--- src/rtl/ctrl_pipeline_if.sv ---
// ctrl_pipeline_if
// Bundles the decoded-instruction inputs and the pipeline-control outputs of
// ctrl_pipeline so the decode stage (master) and the control block (slave)
// connect through a single port.
//
// Signals (direction seen from the slave / ctrl_pipeline):
//   in : i_enable, i_valid, i_halt, i_flush
//        i_control_EX_ALUOp[1:0], i_control_EX_ALUSrc, i_control_EX_regDst
//        i_control_M_branch[1:0], i_control_M_memRead, i_control_M_memWrite
//        i_control_WB_memtoReg, i_control_WB_regWrite
//        i_rs, i_rt, i_rd [N_BITS_REG-1:0]
//   out: o_EX_ALUOp[1:0], o_EX_ALUSrc, o_EX_regDst          (ID/EX)
//        o_M_branch[1:0], o_M_memRead, o_M_memWrite          (EX/MEM)
//        o_WB_memtoReg, o_WB_regWrite                        (MEM/WB)
//        o_exmem_dst, o_memwb_dst [N_BITS_REG-1:0]
//        o_fwd_a, o_fwd_b [1:0], o_stall, o_halted
//        o_state[1:0]  (FSM state, debug visibility)
//
// Handshake: there is no ready/valid pair here. i_valid qualifies the decoded
// instruction on every enabled clock edge; o_stall=1 means the upstream must
// re-present the same instruction on the next cycle (PC and IF/ID held).
interface ctrl_pipeline_if #(
    parameter int N_BITS_REG = 5
);
    logic                  i_enable;
    logic                  i_valid;
    logic                  i_halt;
    logic                  i_flush;
    logic [1:0]            i_control_EX_ALUOp;
    logic                  i_control_EX_ALUSrc;
    logic                  i_control_EX_regDst;
    logic [1:0]            i_control_M_branch;
    logic                  i_control_M_memRead;
    logic                  i_control_M_memWrite;
    logic                  i_control_WB_memtoReg;
    logic                  i_control_WB_regWrite;
    logic [N_BITS_REG-1:0] i_rs;
    logic [N_BITS_REG-1:0] i_rt;
    logic [N_BITS_REG-1:0] i_rd;

    logic [1:0]            o_EX_ALUOp;
    logic                  o_EX_ALUSrc;
    logic                  o_EX_regDst;
    logic [1:0]            o_M_branch;
    logic                  o_M_memRead;
    logic                  o_M_memWrite;
    logic                  o_WB_memtoReg;
    logic                  o_WB_regWrite;
    logic [N_BITS_REG-1:0] o_exmem_dst;
    logic [N_BITS_REG-1:0] o_memwb_dst;
    logic [1:0]            o_fwd_a;
    logic [1:0]            o_fwd_b;
    logic                  o_stall;
    logic                  o_halted;
    logic [1:0]            o_state;

    modport master (
        output i_enable, i_valid, i_halt, i_flush,
               i_control_EX_ALUOp, i_control_EX_ALUSrc, i_control_EX_regDst,
               i_control_M_branch, i_control_M_memRead, i_control_M_memWrite,
               i_control_WB_memtoReg, i_control_WB_regWrite,
               i_rs, i_rt, i_rd,
        input  o_EX_ALUOp, o_EX_ALUSrc, o_EX_regDst,
               o_M_branch, o_M_memRead, o_M_memWrite,
               o_WB_memtoReg, o_WB_regWrite,
               o_exmem_dst, o_memwb_dst, o_fwd_a, o_fwd_b,
               o_stall, o_halted, o_state
    );

    modport slave (
        input  i_enable, i_valid, i_halt, i_flush,
               i_control_EX_ALUOp, i_control_EX_ALUSrc, i_control_EX_regDst,
               i_control_M_branch, i_control_M_memRead, i_control_M_memWrite,
               i_control_WB_memtoReg, i_control_WB_regWrite,
               i_rs, i_rt, i_rd,
        output o_EX_ALUOp, o_EX_ALUSrc, o_EX_regDst,
               o_M_branch, o_M_memRead, o_M_memWrite,
               o_WB_memtoReg, o_WB_regWrite,
               o_exmem_dst, o_memwb_dst, o_fwd_a, o_fwd_b,
               o_stall, o_halted, o_state
    );
endinterface

--- src/rtl/ctrl_pipeline.sv ---
// ctrl_pipeline
// Control path of a 5-stage pipeline: carries the decoded EX/MEM/WB controls
// through the ID/EX, EX/MEM and MEM/WB registers, detects load-use hazards,
// produces EX-operand forwarding selects and drains the pipeline after HALT.
//
// Ports:
//   i_clk   : clock, all state updates on the rising edge
//   i_reset : asynchronous active-high reset
//   bus     : ctrl_pipeline_if.slave (decoded inputs, stage contents,
//             forwarding selects, stall, halted, FSM state)
module ctrl_pipeline #(
    parameter int N_BITS_REG = 5
) (
    input  logic             i_clk,
    input  logic             i_reset,
    ctrl_pipeline_if.slave   bus
);

    typedef enum logic [1:0] {
        ST_RUN    = 2'd0,
        ST_DRAIN  = 2'd1,
        ST_HALTED = 2'd2
    } state_e;

    typedef struct packed {
        logic [1:0]            alu_op;
        logic                  alu_src;
        logic                  reg_dst;
        logic [1:0]            branch;
        logic                  mem_read;
        logic                  mem_write;
        logic                  mem_to_reg;
        logic                  reg_write;
        logic [N_BITS_REG-1:0] rs;
        logic [N_BITS_REG-1:0] rt;
        logic [N_BITS_REG-1:0] dst;
        logic                  valid;
    } idex_t;

    typedef struct packed {
        logic [1:0]            branch;
        logic                  mem_read;
        logic                  mem_write;
        logic                  mem_to_reg;
        logic                  reg_write;
        logic [N_BITS_REG-1:0] dst;
    } exmem_t;

    typedef struct packed {
        logic                  mem_to_reg;
        logic                  reg_write;
        logic [N_BITS_REG-1:0] dst;
    } memwb_t;

    state_e                state_q, state_d;
    logic [1:0]            cnt_q, cnt_d;
    logic                  halted_q, halted_d;
    idex_t                 idex_q, idex_d;
    exmem_t                exmem_q, exmem_d;
    memwb_t                memwb_q, memwb_d;

    logic [N_BITS_REG-1:0] dst_in;
    logic                  halt_take;
    logic                  hazard;
    logic                  stall_c;
    logic                  bubble;
    logic [1:0]            fwd_a_c;
    logic [1:0]            fwd_b_c;

    always_comb begin
        dst_in    = bus.i_control_EX_regDst ? bus.i_rd : bus.i_rt;
        halt_take = (state_q == ST_RUN) && bus.i_valid && bus.i_halt;

        // Load-use: the load in EX cannot forward in time to the instruction
        // now in ID, so that instruction must wait one cycle.
        hazard  = idex_q.valid && idex_q.mem_read && (idex_q.dst != '0) &&
                  ((idex_q.dst == bus.i_rs) || (idex_q.dst == bus.i_rt));
        // A flush squashes the waiting instruction anyway, so no stall then.
        stall_c = bus.i_enable && bus.i_valid && (state_q == ST_RUN) &&
                  hazard && !bus.i_flush;

        bubble = (state_q != ST_RUN) || !bus.i_valid || bus.i_flush ||
                 halt_take || stall_c;

        idex_d = '0;
        if (!bubble) begin
            idex_d.alu_op     = bus.i_control_EX_ALUOp;
            idex_d.alu_src    = bus.i_control_EX_ALUSrc;
            idex_d.reg_dst    = bus.i_control_EX_regDst;
            idex_d.branch     = bus.i_control_M_branch;
            idex_d.mem_read   = bus.i_control_M_memRead;
            idex_d.mem_write  = bus.i_control_M_memWrite;
            idex_d.mem_to_reg = bus.i_control_WB_memtoReg;
            idex_d.reg_write  = bus.i_control_WB_regWrite;
            idex_d.rs         = bus.i_rs;
            idex_d.rt         = bus.i_rt;
            idex_d.dst        = dst_in;
            idex_d.valid      = 1'b1;
        end

        // Once halted every stage is pinned at zero.
        exmem_d = '0;
        memwb_d = '0;
        if (state_q != ST_HALTED) begin
            exmem_d.branch     = idex_q.branch;
            exmem_d.mem_read   = idex_q.mem_read;
            exmem_d.mem_write  = idex_q.mem_write;
            exmem_d.mem_to_reg = idex_q.mem_to_reg;
            exmem_d.reg_write  = idex_q.reg_write;
            exmem_d.dst        = idex_q.dst;
            memwb_d.mem_to_reg = exmem_q.mem_to_reg;
            memwb_d.reg_write  = exmem_q.reg_write;
            memwb_d.dst        = exmem_q.dst;
        end

        state_d  = state_q;
        cnt_d    = cnt_q;
        halted_d = halted_q;
        case (state_q)
            ST_RUN: begin
                if (halt_take) begin
                    state_d = ST_DRAIN;
                    cnt_d   = 2'd0;
                end
            end
            ST_DRAIN: begin
                // Three enabled edges after HALT flush the last real
                // instruction out of MEM/WB.
                cnt_d = cnt_q + 2'd1;
                if (cnt_q == 2'd2) begin
                    state_d  = ST_HALTED;
                    halted_d = 1'b1;
                end
            end
            ST_HALTED: begin
                halted_d = 1'b1;
            end
            default: begin
                state_d = ST_RUN;
            end
        endcase

        // EX/MEM has the newer value, so it wins over MEM/WB.
        fwd_a_c = 2'b00;
        if (exmem_q.reg_write && (exmem_q.dst != '0) && (exmem_q.dst == idex_q.rs))
            fwd_a_c = 2'b10;
        else if (memwb_q.reg_write && (memwb_q.dst != '0) && (memwb_q.dst == idex_q.rs))
            fwd_a_c = 2'b01;

        fwd_b_c = 2'b00;
        if (exmem_q.reg_write && (exmem_q.dst != '0) && (exmem_q.dst == idex_q.rt))
            fwd_b_c = 2'b10;
        else if (memwb_q.reg_write && (memwb_q.dst != '0) && (memwb_q.dst == idex_q.rt))
            fwd_b_c = 2'b01;
    end

    always_ff @(posedge i_clk or posedge i_reset) begin
        if (i_reset) begin
            state_q  <= ST_RUN;
            cnt_q    <= 2'd0;
            halted_q <= 1'b0;
            idex_q   <= '0;
            exmem_q  <= '0;
            memwb_q  <= '0;
        end else if (bus.i_enable) begin
            state_q  <= state_d;
            cnt_q    <= cnt_d;
            halted_q <= halted_d;
            idex_q   <= idex_d;
            exmem_q  <= exmem_d;
            memwb_q  <= memwb_d;
        end
    end

    assign bus.o_EX_ALUOp    = idex_q.alu_op;
    assign bus.o_EX_ALUSrc   = idex_q.alu_src;
    assign bus.o_EX_regDst   = idex_q.reg_dst;
    assign bus.o_M_branch    = exmem_q.branch;
    assign bus.o_M_memRead   = exmem_q.mem_read;
    assign bus.o_M_memWrite  = exmem_q.mem_write;
    assign bus.o_WB_memtoReg = memwb_q.mem_to_reg;
    assign bus.o_WB_regWrite = memwb_q.reg_write;
    assign bus.o_exmem_dst   = exmem_q.dst;
    assign bus.o_memwb_dst   = memwb_q.dst;
    assign bus.o_fwd_a       = fwd_a_c;
    assign bus.o_fwd_b       = fwd_b_c;
    assign bus.o_stall       = stall_c;
    assign bus.o_halted      = halted_q;
    assign bus.o_state       = state_q;

endmodule
--- src/flat_wrapper.sv ---
// flat-port wrapper written by rule: the top's interface ports become plain ports
module ctrl_pipeline_flat 
#(
    parameter int N_BITS_REG = 5
)
  (i_clk, i_reset, bus_i_enable, bus_i_valid, bus_i_halt, bus_i_flush, bus_i_control_EX_ALUOp, bus_i_control_EX_ALUSrc, bus_i_control_EX_regDst, bus_i_control_M_branch, bus_i_control_M_memRead, bus_i_control_M_memWrite, bus_i_control_WB_memtoReg, bus_i_control_WB_regWrite, bus_i_rs, bus_i_rt, bus_i_rd, bus_o_EX_ALUOp, bus_o_EX_ALUSrc, bus_o_EX_regDst, bus_o_M_branch, bus_o_M_memRead, bus_o_M_memWrite, bus_o_WB_memtoReg, bus_o_WB_regWrite, bus_o_exmem_dst, bus_o_memwb_dst, bus_o_fwd_a, bus_o_fwd_b, bus_o_stall, bus_o_halted, bus_o_state);
  ctrl_pipeline_if #(.N_BITS_REG(N_BITS_REG)) bus_i ();
  input  logic i_clk;
  input  logic i_reset;
  input wire logic [$bits(bus_i.i_enable)-1:0] bus_i_enable;
  input wire logic [$bits(bus_i.i_valid)-1:0] bus_i_valid;
  input wire logic [$bits(bus_i.i_halt)-1:0] bus_i_halt;
  input wire logic [$bits(bus_i.i_flush)-1:0] bus_i_flush;
  input wire logic [$bits(bus_i.i_control_EX_ALUOp)-1:0] bus_i_control_EX_ALUOp;
  input wire logic [$bits(bus_i.i_control_EX_ALUSrc)-1:0] bus_i_control_EX_ALUSrc;
  input wire logic [$bits(bus_i.i_control_EX_regDst)-1:0] bus_i_control_EX_regDst;
  input wire logic [$bits(bus_i.i_control_M_branch)-1:0] bus_i_control_M_branch;
  input wire logic [$bits(bus_i.i_control_M_memRead)-1:0] bus_i_control_M_memRead;
  input wire logic [$bits(bus_i.i_control_M_memWrite)-1:0] bus_i_control_M_memWrite;
  input wire logic [$bits(bus_i.i_control_WB_memtoReg)-1:0] bus_i_control_WB_memtoReg;
  input wire logic [$bits(bus_i.i_control_WB_regWrite)-1:0] bus_i_control_WB_regWrite;
  input wire logic [$bits(bus_i.i_rs)-1:0] bus_i_rs;
  input wire logic [$bits(bus_i.i_rt)-1:0] bus_i_rt;
  input wire logic [$bits(bus_i.i_rd)-1:0] bus_i_rd;
  output wire logic [$bits(bus_i.o_EX_ALUOp)-1:0] bus_o_EX_ALUOp;
  output wire logic [$bits(bus_i.o_EX_ALUSrc)-1:0] bus_o_EX_ALUSrc;
  output wire logic [$bits(bus_i.o_EX_regDst)-1:0] bus_o_EX_regDst;
  output wire logic [$bits(bus_i.o_M_branch)-1:0] bus_o_M_branch;
  output wire logic [$bits(bus_i.o_M_memRead)-1:0] bus_o_M_memRead;
  output wire logic [$bits(bus_i.o_M_memWrite)-1:0] bus_o_M_memWrite;
  output wire logic [$bits(bus_i.o_WB_memtoReg)-1:0] bus_o_WB_memtoReg;
  output wire logic [$bits(bus_i.o_WB_regWrite)-1:0] bus_o_WB_regWrite;
  output wire logic [$bits(bus_i.o_exmem_dst)-1:0] bus_o_exmem_dst;
  output wire logic [$bits(bus_i.o_memwb_dst)-1:0] bus_o_memwb_dst;
  output wire logic [$bits(bus_i.o_fwd_a)-1:0] bus_o_fwd_a;
  output wire logic [$bits(bus_i.o_fwd_b)-1:0] bus_o_fwd_b;
  output wire logic [$bits(bus_i.o_stall)-1:0] bus_o_stall;
  output wire logic [$bits(bus_i.o_halted)-1:0] bus_o_halted;
  output wire logic [$bits(bus_i.o_state)-1:0] bus_o_state;
  assign bus_i.i_enable = bus_i_enable;
  assign bus_i.i_valid = bus_i_valid;
  assign bus_i.i_halt = bus_i_halt;
  assign bus_i.i_flush = bus_i_flush;
  assign bus_i.i_control_EX_ALUOp = bus_i_control_EX_ALUOp;
  assign bus_i.i_control_EX_ALUSrc = bus_i_control_EX_ALUSrc;
  assign bus_i.i_control_EX_regDst = bus_i_control_EX_regDst;
  assign bus_i.i_control_M_branch = bus_i_control_M_branch;
  assign bus_i.i_control_M_memRead = bus_i_control_M_memRead;
  assign bus_i.i_control_M_memWrite = bus_i_control_M_memWrite;
  assign bus_i.i_control_WB_memtoReg = bus_i_control_WB_memtoReg;
  assign bus_i.i_control_WB_regWrite = bus_i_control_WB_regWrite;
  assign bus_i.i_rs = bus_i_rs;
  assign bus_i.i_rt = bus_i_rt;
  assign bus_i.i_rd = bus_i_rd;
  assign bus_o_EX_ALUOp = bus_i.o_EX_ALUOp;
  assign bus_o_EX_ALUSrc = bus_i.o_EX_ALUSrc;
  assign bus_o_EX_regDst = bus_i.o_EX_regDst;
  assign bus_o_M_branch = bus_i.o_M_branch;
  assign bus_o_M_memRead = bus_i.o_M_memRead;
  assign bus_o_M_memWrite = bus_i.o_M_memWrite;
  assign bus_o_WB_memtoReg = bus_i.o_WB_memtoReg;
  assign bus_o_WB_regWrite = bus_i.o_WB_regWrite;
  assign bus_o_exmem_dst = bus_i.o_exmem_dst;
  assign bus_o_memwb_dst = bus_i.o_memwb_dst;
  assign bus_o_fwd_a = bus_i.o_fwd_a;
  assign bus_o_fwd_b = bus_i.o_fwd_b;
  assign bus_o_stall = bus_i.o_stall;
  assign bus_o_halted = bus_i.o_halted;
  assign bus_o_state = bus_i.o_state;
  ctrl_pipeline #(.N_BITS_REG(N_BITS_REG)) u_core (.i_clk(i_clk), .i_reset(i_reset), .bus(bus_i));
endmodule
--- config.mk ---
export PLATFORM = asap7
export DESIGN_NAME = ctrl_pipeline_flat
export DESIGN_NICKNAME = d
export VERILOG_FILES = /design/src/rtl/ctrl_pipeline_if.sv /design/src/rtl/ctrl_pipeline.sv /design/src/flat_wrapper.sv
export SDC_FILE = /design/constraint.sdc
export NUM_CORES = 1
export LEC_CHECK = 0
export ABC_AREA = 1
export BUFFER_PORTS_ARGS = -buffer_cell BUFx2_ASAP7_75t_R
export CORE_MARGIN = 1
export CORE_UTILIZATION = 50
export CORNER = BC
export CTS_CLUSTER_DIAMETER = 30
export DETAILED_ROUTE_END_ITERATION = 8
export GPL_TIMING_DRIVEN = 0
export PLACE_DENSITY = 0.8
export SYNTH_ARGS = -nofsm -noshare
export SYNTH_HDL_FRONTEND = slang
export SYNTH_SLANG_ARGS = --single-unit
--- constraint.sdc ---
# times in ps, capacitances in fF
create_clock -name i_clk -period 247 [get_ports i_clk]
set_clock_uncertainty 5 [all_clocks]
set_input_delay 12.35 -clock i_clk [delete_from_list [all_inputs] [get_ports i_clk]]
set_output_delay 12.35 -clock i_clk [all_outputs]
set_load 5 [all_outputs]
# --- After elaboration in Yosys (flattened, before gate mapping) ---
# Cells that the tools add are included.
totals:
  wordCells: 85
  ff_bits: 49
  in_bits: 31
  out_inout_bits: 28
op_classes:
  n_eq_ne: 12
  reduce_logical: 32
  mux: 15
  n_bitwise: 1
  add_sub_neg: 1
ops:
  columns: ["op", "n"]
  rows:
  - ["equality test 5 bit", 6]
  - ["two-way mux 26 bit", 1]
  - ["logical AND 1 bit", 15]
  - ["nonzero test 5 bit", 3]
  - ["two-way mux 11 bit", 1]
  - ["two-way mux 2 bit", 5]
  - ["two-way mux 7 bit", 1]
  - ["one-hot mux 2 bit (3 select lines)", 1]
  - ["AND reduction 3 bit", 2]
  - ["nonzero test 2 bit", 3]
  - ["logical OR 1 bit", 5]
  - ["two-way mux 5 bit", 1]
  - ["equality test 2 bit (second input constant)", 2]
  - ["!= test 2 x 1 -> 1 bit (second input constant)", 2]
  - ["one-hot mux 2 bit (2 select lines)", 1]
  - ["AND reduction 4 bit", 1]
  - ["two-way mux 1 bit", 3]
  - ["adder 2 x 1 -> 2 bit (second input constant)", 1]
  - ["equality test 2 x 1 -> 1 bit (second input constant)", 1]
  - ["logical NOT 1 bit", 2]
  - ["logical NOT 2 bit", 1]
  - ["!= test 2 bit (second input constant)", 1]
  - ["one-hot mux 1 bit (2 select lines)", 1]
  - ["inverter 1 bit", 1]

# --- Logic depth before layout (Yosys ltp) ---
# Gate-level depths: netlist (run 1).
depth:
  depth_word: 7
  mapped_depth: 9

# --- Worst setup path before layout (run 1) ---
# No wires, ideal clock.
synth_path:
  path_kind: "register to register"
  start: "register u_core.state_q[0] (netlist: u_core.bus.o_state[0])"
  end: "register u_core.idex_q[6] in the netlist's numbering"
  t_arrival_ps: 164.0
  required_time_ps: 227.0
  path_buffers: 1
  slack_ps: 63.0
  stages_incl_launch_ff: 9
  setup_ps: 15.0
  path_cell_list: "DFFASRHQNx1 -> NAND2x2 -> NOR3x2 -> NAND2x1 -> NOR2x1 -> OAI21x1 -> NAND2x2 -> BUFx12f -> OAI21x1"
synth_via:
  elab_chain_len: 6
  elab_cells_between_ends: 12
  cone_classes: "mux (1); reduce/logical (11)"
synth_rtl:
  columns: ["item", "line_no", "rtl"]
  rows:
  - ["from (decl)", "ctrl_pipeline.sv:55", "state_e state_q, state_d;"]
  - ["from (signal assigned)", "ctrl_pipeline.sv:166", "state_q <= state_d;"]
  - ["nonzero test 2 bit or logical NOT 2 bit (tied branches)", "ctrl_pipeline.sv:82, ctrl_pipeline.sv:72, ctrl_pipeline.sv:79", null]
  - ["logical OR 1 bit (tied with other cells) (2 in series)", "ctrl_pipeline.sv:82", "bubble = (state_q != ST_RUN) || !bus.i_valid || bus.i_flush ||"]
  - ["logical OR 1 bit or logical AND 1 bit (tied branches)", "ctrl_pipeline.sv:82, ctrl_pipeline.sv:80", null]
  - ["logical OR 1 bit (*)", "ctrl_pipeline.sv:83", "halt_take || stall_c;"]
  - ["two-way mux 26 bit (*)", "ctrl_pipeline.sv:86", "if (!bubble) begin"]
  - ["to (signal assigned)", "ctrl_pipeline.sv:169", "idex_q <= idex_d;"]
  - ["to (decl)", "ctrl_pipeline.sv:58", "idex_t idex_q, idex_d;"]
# Mark *: on every way between the ends. The rest lies on a longest branch, timed or not.
# A chain may end at the register's enable or synchronous reset.

# --- Final worst setup path (run 1) ---
layout_path:
  start: "register u_core.state_q[0] (netlist: u_core.bus.o_state[0])"
  end: "output port bus_o_stall"
layout_via:
  elab_chain_len: 4
layout_rtl:
  columns: ["item", "line_no", "rtl"]
  rows:
  - ["logical NOT 2 bit", "ctrl_pipeline.sv:79", "stall_c = bus.i_enable && bus.i_valid && (state_q == ST_RUN) &&"]
  - ["logical AND 1 bit (2 in series)", "ctrl_pipeline.sv:79", null]
  - ["logical AND 1 bit", "ctrl_pipeline.sv:80", "hazard && !bus.i_flush;"]
  - ["to (decl)", "flat_wrapper.sv:37", "output wire logic [$bits(bus_i.o_stall)-1:0] bus_o_stall;"]
# Every way passes these cells.

==> results.sh, run 1 <==
export IMPL_status="finished, final reports clean"
export IMPL_regArea_um2=18.6
export IMPL_setup_tns_ps=0
export IMPL_m3RoutedLength_um=472
export IMPL_yosys_area_top_type="DFFASRHQNx1"
export IMPL_cp_max_fo=5
export IMPL_synth_seq_cells=49
export IMPL_numPortBuffers=57
export IMPL_clk_latency_ps=42
export IMPL_hp_class="in -> reg"
export IMPL_place_gp_congestion=0.527
export IMPL_finish_instance_area_um2=57.7
export IMPL_min_delay_start="bus_i_control_EX_regDst"
export IMPL_wl_m2_um=303
export IMPL_wl_um=864
export IMPL_tritoncts="done"
export IMPL_synth_top_area_frac=0.429
export IMPL_whs_ps=0.670
export IMPL_initialDrtViolationCount=38
export IMPL_grt_pass1_wl_um=1440
export IMPL_start_util=0.510
export IMPL_tightest_slew_ps=95.6
export IMPL_synth_area_top_cells="DFFASRHQNx1 43%, OAI21x1 7.5%, XOR2x2 7.0%"
export IMPL_setup_viol=0
export IMPL_vias=3197
export IMPL_grtUsageTotal=0.0882
export IMPL_clock_root_buffer="BUFx2"
export IMPL_fin_crit_ps=220
export IMPL_area_growth_pct=33.3
export IMPL_drive_gt1_frac=0.427
export IMPL_drc=0
export IMPL_multi_input_area_um2=19.7
export IMPL_arrival_ps=203
export IMPL_wl_per_cell_um=1.52
export IMPL_dieArea_um2=128
export IMPL_relSlewSlack=0.701
export IMPL_avgSynthCellArea_um2=0.136
export IMPL_wl_m4_um=59
export IMPL_via_per_inst=5.64
export IMPL_holdPathStages=4
export IMPL_timing_fmax_ghz=4.55
export IMPL_leakagePower_nw=32.3
export IMPL_holdPathEnd="u_core.bus.o_EX_regDst"
export IMPL_die_y_um=11.3
export IMPL_ant_nets=0
export IMPL_clock_path_buffers=2
export IMPL_syn_cell_area_um2=43.3
export IMPL_die_w_um=11.3
export IMPL_num_rows=34
export IMPL_maxSlewViolCount=0
export IMPL_nNetsFinal=529
export IMPL_cts_hold_fix_buffers=63
export IMPL_r2r_cells=8
export IMPL_r2r_setup_slack_ps=37
export IMPL_first_global_vias=3213
export IMPL_synth_warning_count=1
export IMPL_grt_max_degree=20
export IMPL_drtPass1Iterations=3
export IMPL_diodes=0
export IMPL_pin_count=59
export IMPL_fillers=449
export IMPL_cts_setup_buffers=0
export IMPL_cp_required_ps=230
export IMPL_cp_start_kind="flop"
export IMPL_power_density_nw_per_um2=7500
export IMPL_rsz0062_at_grt="false"
export IMPL_ctsResizeCount=0
export IMPL_ir_drop_uv=3760
export IMPL_core_area_um2=84.8
export IMPL_synthDistinctLibCells=31
export IMPL_critPathKind="reg -> out"
export IMPL_synthCells=319
export IMPL_yosysSeqAreaShare=0.429
export IMPL_clock_sinks=49
export IMPL_numCtsBuffers=5
export IMPL_r2r_end="u_core.idex_q[12]"
export IMPL_cts_clk_slew_worst_paths_ps=34
export IMPL_placed_cell_area_um2=52.0
export IMPL_finalHoldViolations=0
export IMPL_dp_hpwl_um=661
export IMPL_crit_path_end_kind="primary output"
export IMPL_cts_htree_levels=2
export IMPL_period_share=0.891
export IMPL_overflow=0
export IMPL_timing_rr_start="u_core.bus.o_state[0]"
export IMPL_maxCapViolCount=0
==> power by group <==
group | switching, mW | internal (mW)
logic | 0.0429 | 0.0389
registers | 0.000000000000000218 | 0.167
clock network | 0.0983 | 0.0858
total | 0.141 | 0.291
==> registers in the layout, summed over array words and instances, names as in the netlist <==
register	cells
u_core.bus.o_M_memRead	1
u_core.bus.o_M_memWrite	1
u_core.bus.o_WB_memtoReg	1
u_core.idex_q	22
u_core.bus.o_WB_regWrite	1
u_core.bus.o_halted	1
u_core.bus.o_EX_regDst	1
u_core.bus.o_memwb_dst	5
u_core.bus.o_EX_ALUSrc	1
u_core.exmem_q	2
u_core.bus.o_exmem_dst	5
u_core.bus.o_state	2
u_core.cnt_q	2
u_core.bus.o_EX_ALUOp	2
u_core.bus.o_M_branch	2
==> stage by stage <==
stage / power [mW] / utilization / instances / worst slack [ps]
final: 0.433 / 0.680 / 567 / 27.0
after global routing: 0.445 / 0.680 / 567 / 19.1
after CTS: 0.432 / 0.679 / 565 / 27.7
after floorplan: 0.211 / - / 367 / 63.0
after detailed placement: 0.231 / 0.614 / 494 / 45.8
after global placement: 0.228 / 0.608 / 492 / 47.9
==> how the worst max path moves through the flow <==
stage                                startpoint           endpoint  slack [ps]
final                     u_core.bus.o_state[0]        bus_o_stall          27
after global routing      u_core.bus.o_state[0]        bus_o_stall          19
after CTS                 u_core.bus.o_state[0]        bus_o_stall          28
after detailed placement  u_core.bus.o_state[0]  u_core.idex_q[12]          46
after global placement    u_core.bus.o_state[0]  u_core.idex_q[13]          48
after floorplan           u_core.bus.o_state[0]   u_core.idex_q[6]          63
==> worst max-delay path: stages (launching register included) <==
cell	delay [ps]
DFFASRHQNx1	65
NAND2x2	20
NOR3x2	12
NAND2x1	12
NOR2x1	10
OAI21x1	11
INVx1	8
BUFx2	20
==> cells in the final DEF (no fill, tap or decap), drive strengths merged, types with 5 or more instances in the layout <==
cell type,count
AND2,5
AND3,26
AO21,23
BUF,152
DFFASRHQN,49
INV,68
NAND2,27
NOR2,11
OA21,8
OAI21,28
OR2,11
TIEHI,49
XNOR2,8
XOR2,19
==> area by class of cell <==
cell class / instances / area share
tap: 68 / 0.0344
sequential: 49 / 0.322
buffer: 21 / 0.0346
tie: 49 / 0.0372
inverter: 67 / 0.0518
multi-input combinational: 181 / 0.341
timing repair buffer: 124 / 0.163
clock inverter: 1 / 0.00152
clock buffer: 7 / 0.0144
==> routing by layer <==
metal  vias up  share of wire  GRT usage
M4          38          0.068     0.0197
M1        1283              -          -
M2        1724           0.35      0.183
M3         152           0.55      0.201
M7           -              0          0
M5           0          0.034     0.0225
M6           0              0          0
==> synth_stat cells (all sizes together) <==
cell type / instances
OR3: 1
AND3: 26
AO21: 23
OAI21: 28
AOI21: 3
BUF: 21
INV: 67
AOI22: 2
OA21: 8
NOR3: 2
NOR2: 11
NAND2: 27
AND2: 5
XNOR2: 8
OR5: 1
TIEHI: 1
AND4: 2
NAND3: 2
OR4: 1
AO22: 1
OR2: 11
XOR2: 19
DFFASRHQN: 49
==> cell families after synthesis <==
kind of cell | synth area share
compound gates | 0.159
other cells | 0.00101
simple gates | 0.196
xor+xnor | 0.100
buf+inv | 0.115
flops | 0.429
(Power assumes the default switching activity.)
==> inputs of run 2 (changes only) <==
- PLACE_DENSITY: 0.8 -> 0.82
- clock period: 247 -> 190 ps (I/O delays scaled with it)
==> run 2 against run 1 <==
Net effect:
- the flow now finishes with violations (setup timing)
- die area unchanged
- non-clock buffer count up 13
- worst hold slack better by 0.57 ps
- cell area rose by 1.6%
- wire length grew 3.4%
- global-route usage rose by 0.25 points
- critical path depth down 1
- total power increased by 18%
- utilization grew 1.1 points
- clock power barely moved
- sequential share of layout area shrank 0.52 points
- critical path type unchanged
- largest cell class unchanged
==> results.sh, run 2 (synthesized netlist as in run 1, its figures left out) <==
export IMPL_maxCapViolCount=0
export IMPL_numCtsBuffers=5
export IMPL_wl_um=893
export IMPL_via_per_inst=5.62
export IMPL_fin_crit_ps=207
export IMPL_crit_path_end_kind="primary output"
export IMPL_setup_viol=31
export IMPL_maxSlewViolCount=0
export IMPL_rsz0062_at_grt="true"
export IMPL_finalHoldViolations=0
export IMPL_tritoncts="done"
export IMPL_grt_max_degree=20
export IMPL_dp_hpwl_um=658
export IMPL_cp_start_kind="flop"
export IMPL_place_gp_congestion=0.528
export IMPL_wl_per_cell_um=1.54
export IMPL_hp_class="in -> async"
export IMPL_vias=3255
export IMPL_violations="setup timing"
export IMPL_timing_fmax_ghz=4.84
export IMPL_cp_max_fo=3
export IMPL_ant_nets=0
export IMPL_tightest_slew_ps=94.6
export IMPL_numPortBuffers=57
export IMPL_arrival_ps=192
export IMPL_setup_ws_ps=-16.6
export IMPL_clock_path_buffers=2
export IMPL_overflow=0
export IMPL_cts_htree_levels=2
export IMPL_cts_clk_slew_worst_paths_ps=31
export IMPL_pin_count=59
export IMPL_num_rows=34
export IMPL_period_share=1.09
export IMPL_die_y_um=11.3
export IMPL_wl_m2_um=293
export IMPL_diodes=0
export IMPL_largest_reg_flops=22
export IMPL_area_growth_pct=35.4
export IMPL_relSlewSlack=0.704
export IMPL_drive_gt1_frac=0.440
export IMPL_initialDrtViolationCount=40
export IMPL_start_util=0.510
export IMPL_mostFrequentLayoutCell="BUFx2"
export IMPL_drtPass1Iterations=3
export IMPL_placed_cell_area_um2=52.0
export IMPL_grt_pass1_wl_um=1470
export IMPL_finish_instance_area_um2=58.6
export IMPL_clk_latency_ps=41
export IMPL_fin_util=0.691
export IMPL_nNetsFinal=542
export IMPL_clock_root_buffer="BUFx2"
export IMPL_drc=0
export IMPL_core_area_um2=84.8
export IMPL_power_density_nw_per_um2=8690
export IMPL_max_flop_register="u_core.idex_q"
export IMPL_r2r_setup_slack_ps=-14
export IMPL_die_w_um=11.3
export IMPL_status="finished, violations left"
export IMPL_dieArea_um2=128
export IMPL_p_total_mw=0.509
export IMPL_final_cell_mix="143 x BUFx2, 63 x INVx1, 49 x DFFASRHQNx1, 49 x TIEHIx1, 28 x OAI21x1"
export IMPL_ir_drop_uv=4130
export IMPL_cp_required_ps=176
export IMPL_critPathKind="reg -> out"
export IMPL_m3RoutedLength_um=480
export IMPL_wl_m4_um=80
export IMPL_leakagePower_nw=34.1
export IMPL_clock_sinks=49
export IMPL_first_global_vias=3276
export IMPL_grtUsageTotal=0.0908
[run 2: changes by cell type in the layout (fill, tap and decap cells not counted)]
cell     delta
BUFx12      -1
BUFx12f     -1
BUFx2       -1
BUFx3      +13
BUFx6f      +2
BUFx8       +1
INVx4       -1
[run 2: path summary, 6_finish.rpt]
path / end / start / depth (start not counted)
min in group i_clk: u_core.idex_q[10] / bus_i_rt[4] / 5
worst max register to register: u_core.idex_q[6] / u_core.idex_q[4] / 9
worst min register to register: u_core.idex_q[0] / u_core.idex_q[0] / 1
worst min-delay path: u_core.bus.o_M_branch[1] / i_reset / 4
max in group asynchronous: u_core.idex_q[2] / i_reset / 5
worst max-delay path: bus_o_fwd_a[0] / u_core.bus.o_exmem_dst[0] / 6
[run 2: timing repair]
item | CTS | global route
gates cloned | 0 | 1
setup buffers | 5 | 4
setup endpoints to repair | 31 | 31
resized for setup | 5 | 2
pin swaps | 19 | 7
hold buffers | 69 | 0
endpoints found under the hold margin | 40 | 0
[run 2: area by class of cell]
| cell class | instances | area, um^2 |
|---|---|---|
| Fill cell | 443 | 26.2 |
| Tie cell | 49 | 2.14 |
| Multi-Input combinational cell | 181 | 19.7 |
| Buffer | 20 | 1.92 |
| Timing Repair Buffer | 138 | 10.7 |
| Tap cell | 68 | 1.98 |
| Sequential cell | 49 | 18.6 |
| Clock buffer | 7 | 0.612 |
| Inverter | 67 | 2.99 |
[run 2: per-stage QoR]
step | std cells | setup slack (ps) | hold slack [ps] | TNS, ps
finish | 579 | -16.6 | 1.24 | -367
global placement | 492 | -7.59 | 17.4 | -127
floorplan | 367 | 5.97 | 5.10 | 0
global route | 579 | -25.0 | 0.566 | -617
CTS | 574 | -17.5 | 0.447 | -67.1
detailed placement | 494 | -10.4 | 17.6 | -172
[run 2: power by group]
| group | leakage, nW | internal, mW | total (mW) | switching (mW) |
|---|---|---|---|---|
| logic | 28.7 | 0.0517 | 0.108 | 0.0563 |
| registers | 4.98 | 0.217 | 0.217 | 0.000000000000000266 |
| clock network | 0.413 | 0.0663 | 0.184 | 0.118 |
| total | 34.1 | 0.335 | 0.509 | 0.174 |
[run 2: worst max-delay path, cell delays in order (launching register included)]
cell and delay [ps]:
DFFASRHQNx1 53, BUFx3 19, XOR2x2 19, NOR2x1 7, AND3x1 23, NOR3x1 10
BUFx3 18
[run 2: metal layers]
metal / GRT usage / up-vias / share of wire
M3: 0.208 / 189 / 0.54
M6: 0 / 0 / 0
M2: 0.182 / 1720 / 0.33
M1: - / 1308 / -
M4: 0.0232 / 38 / 0.090
M7: 0 / - / 0
M5: 0.0258 / 0 / 0.043
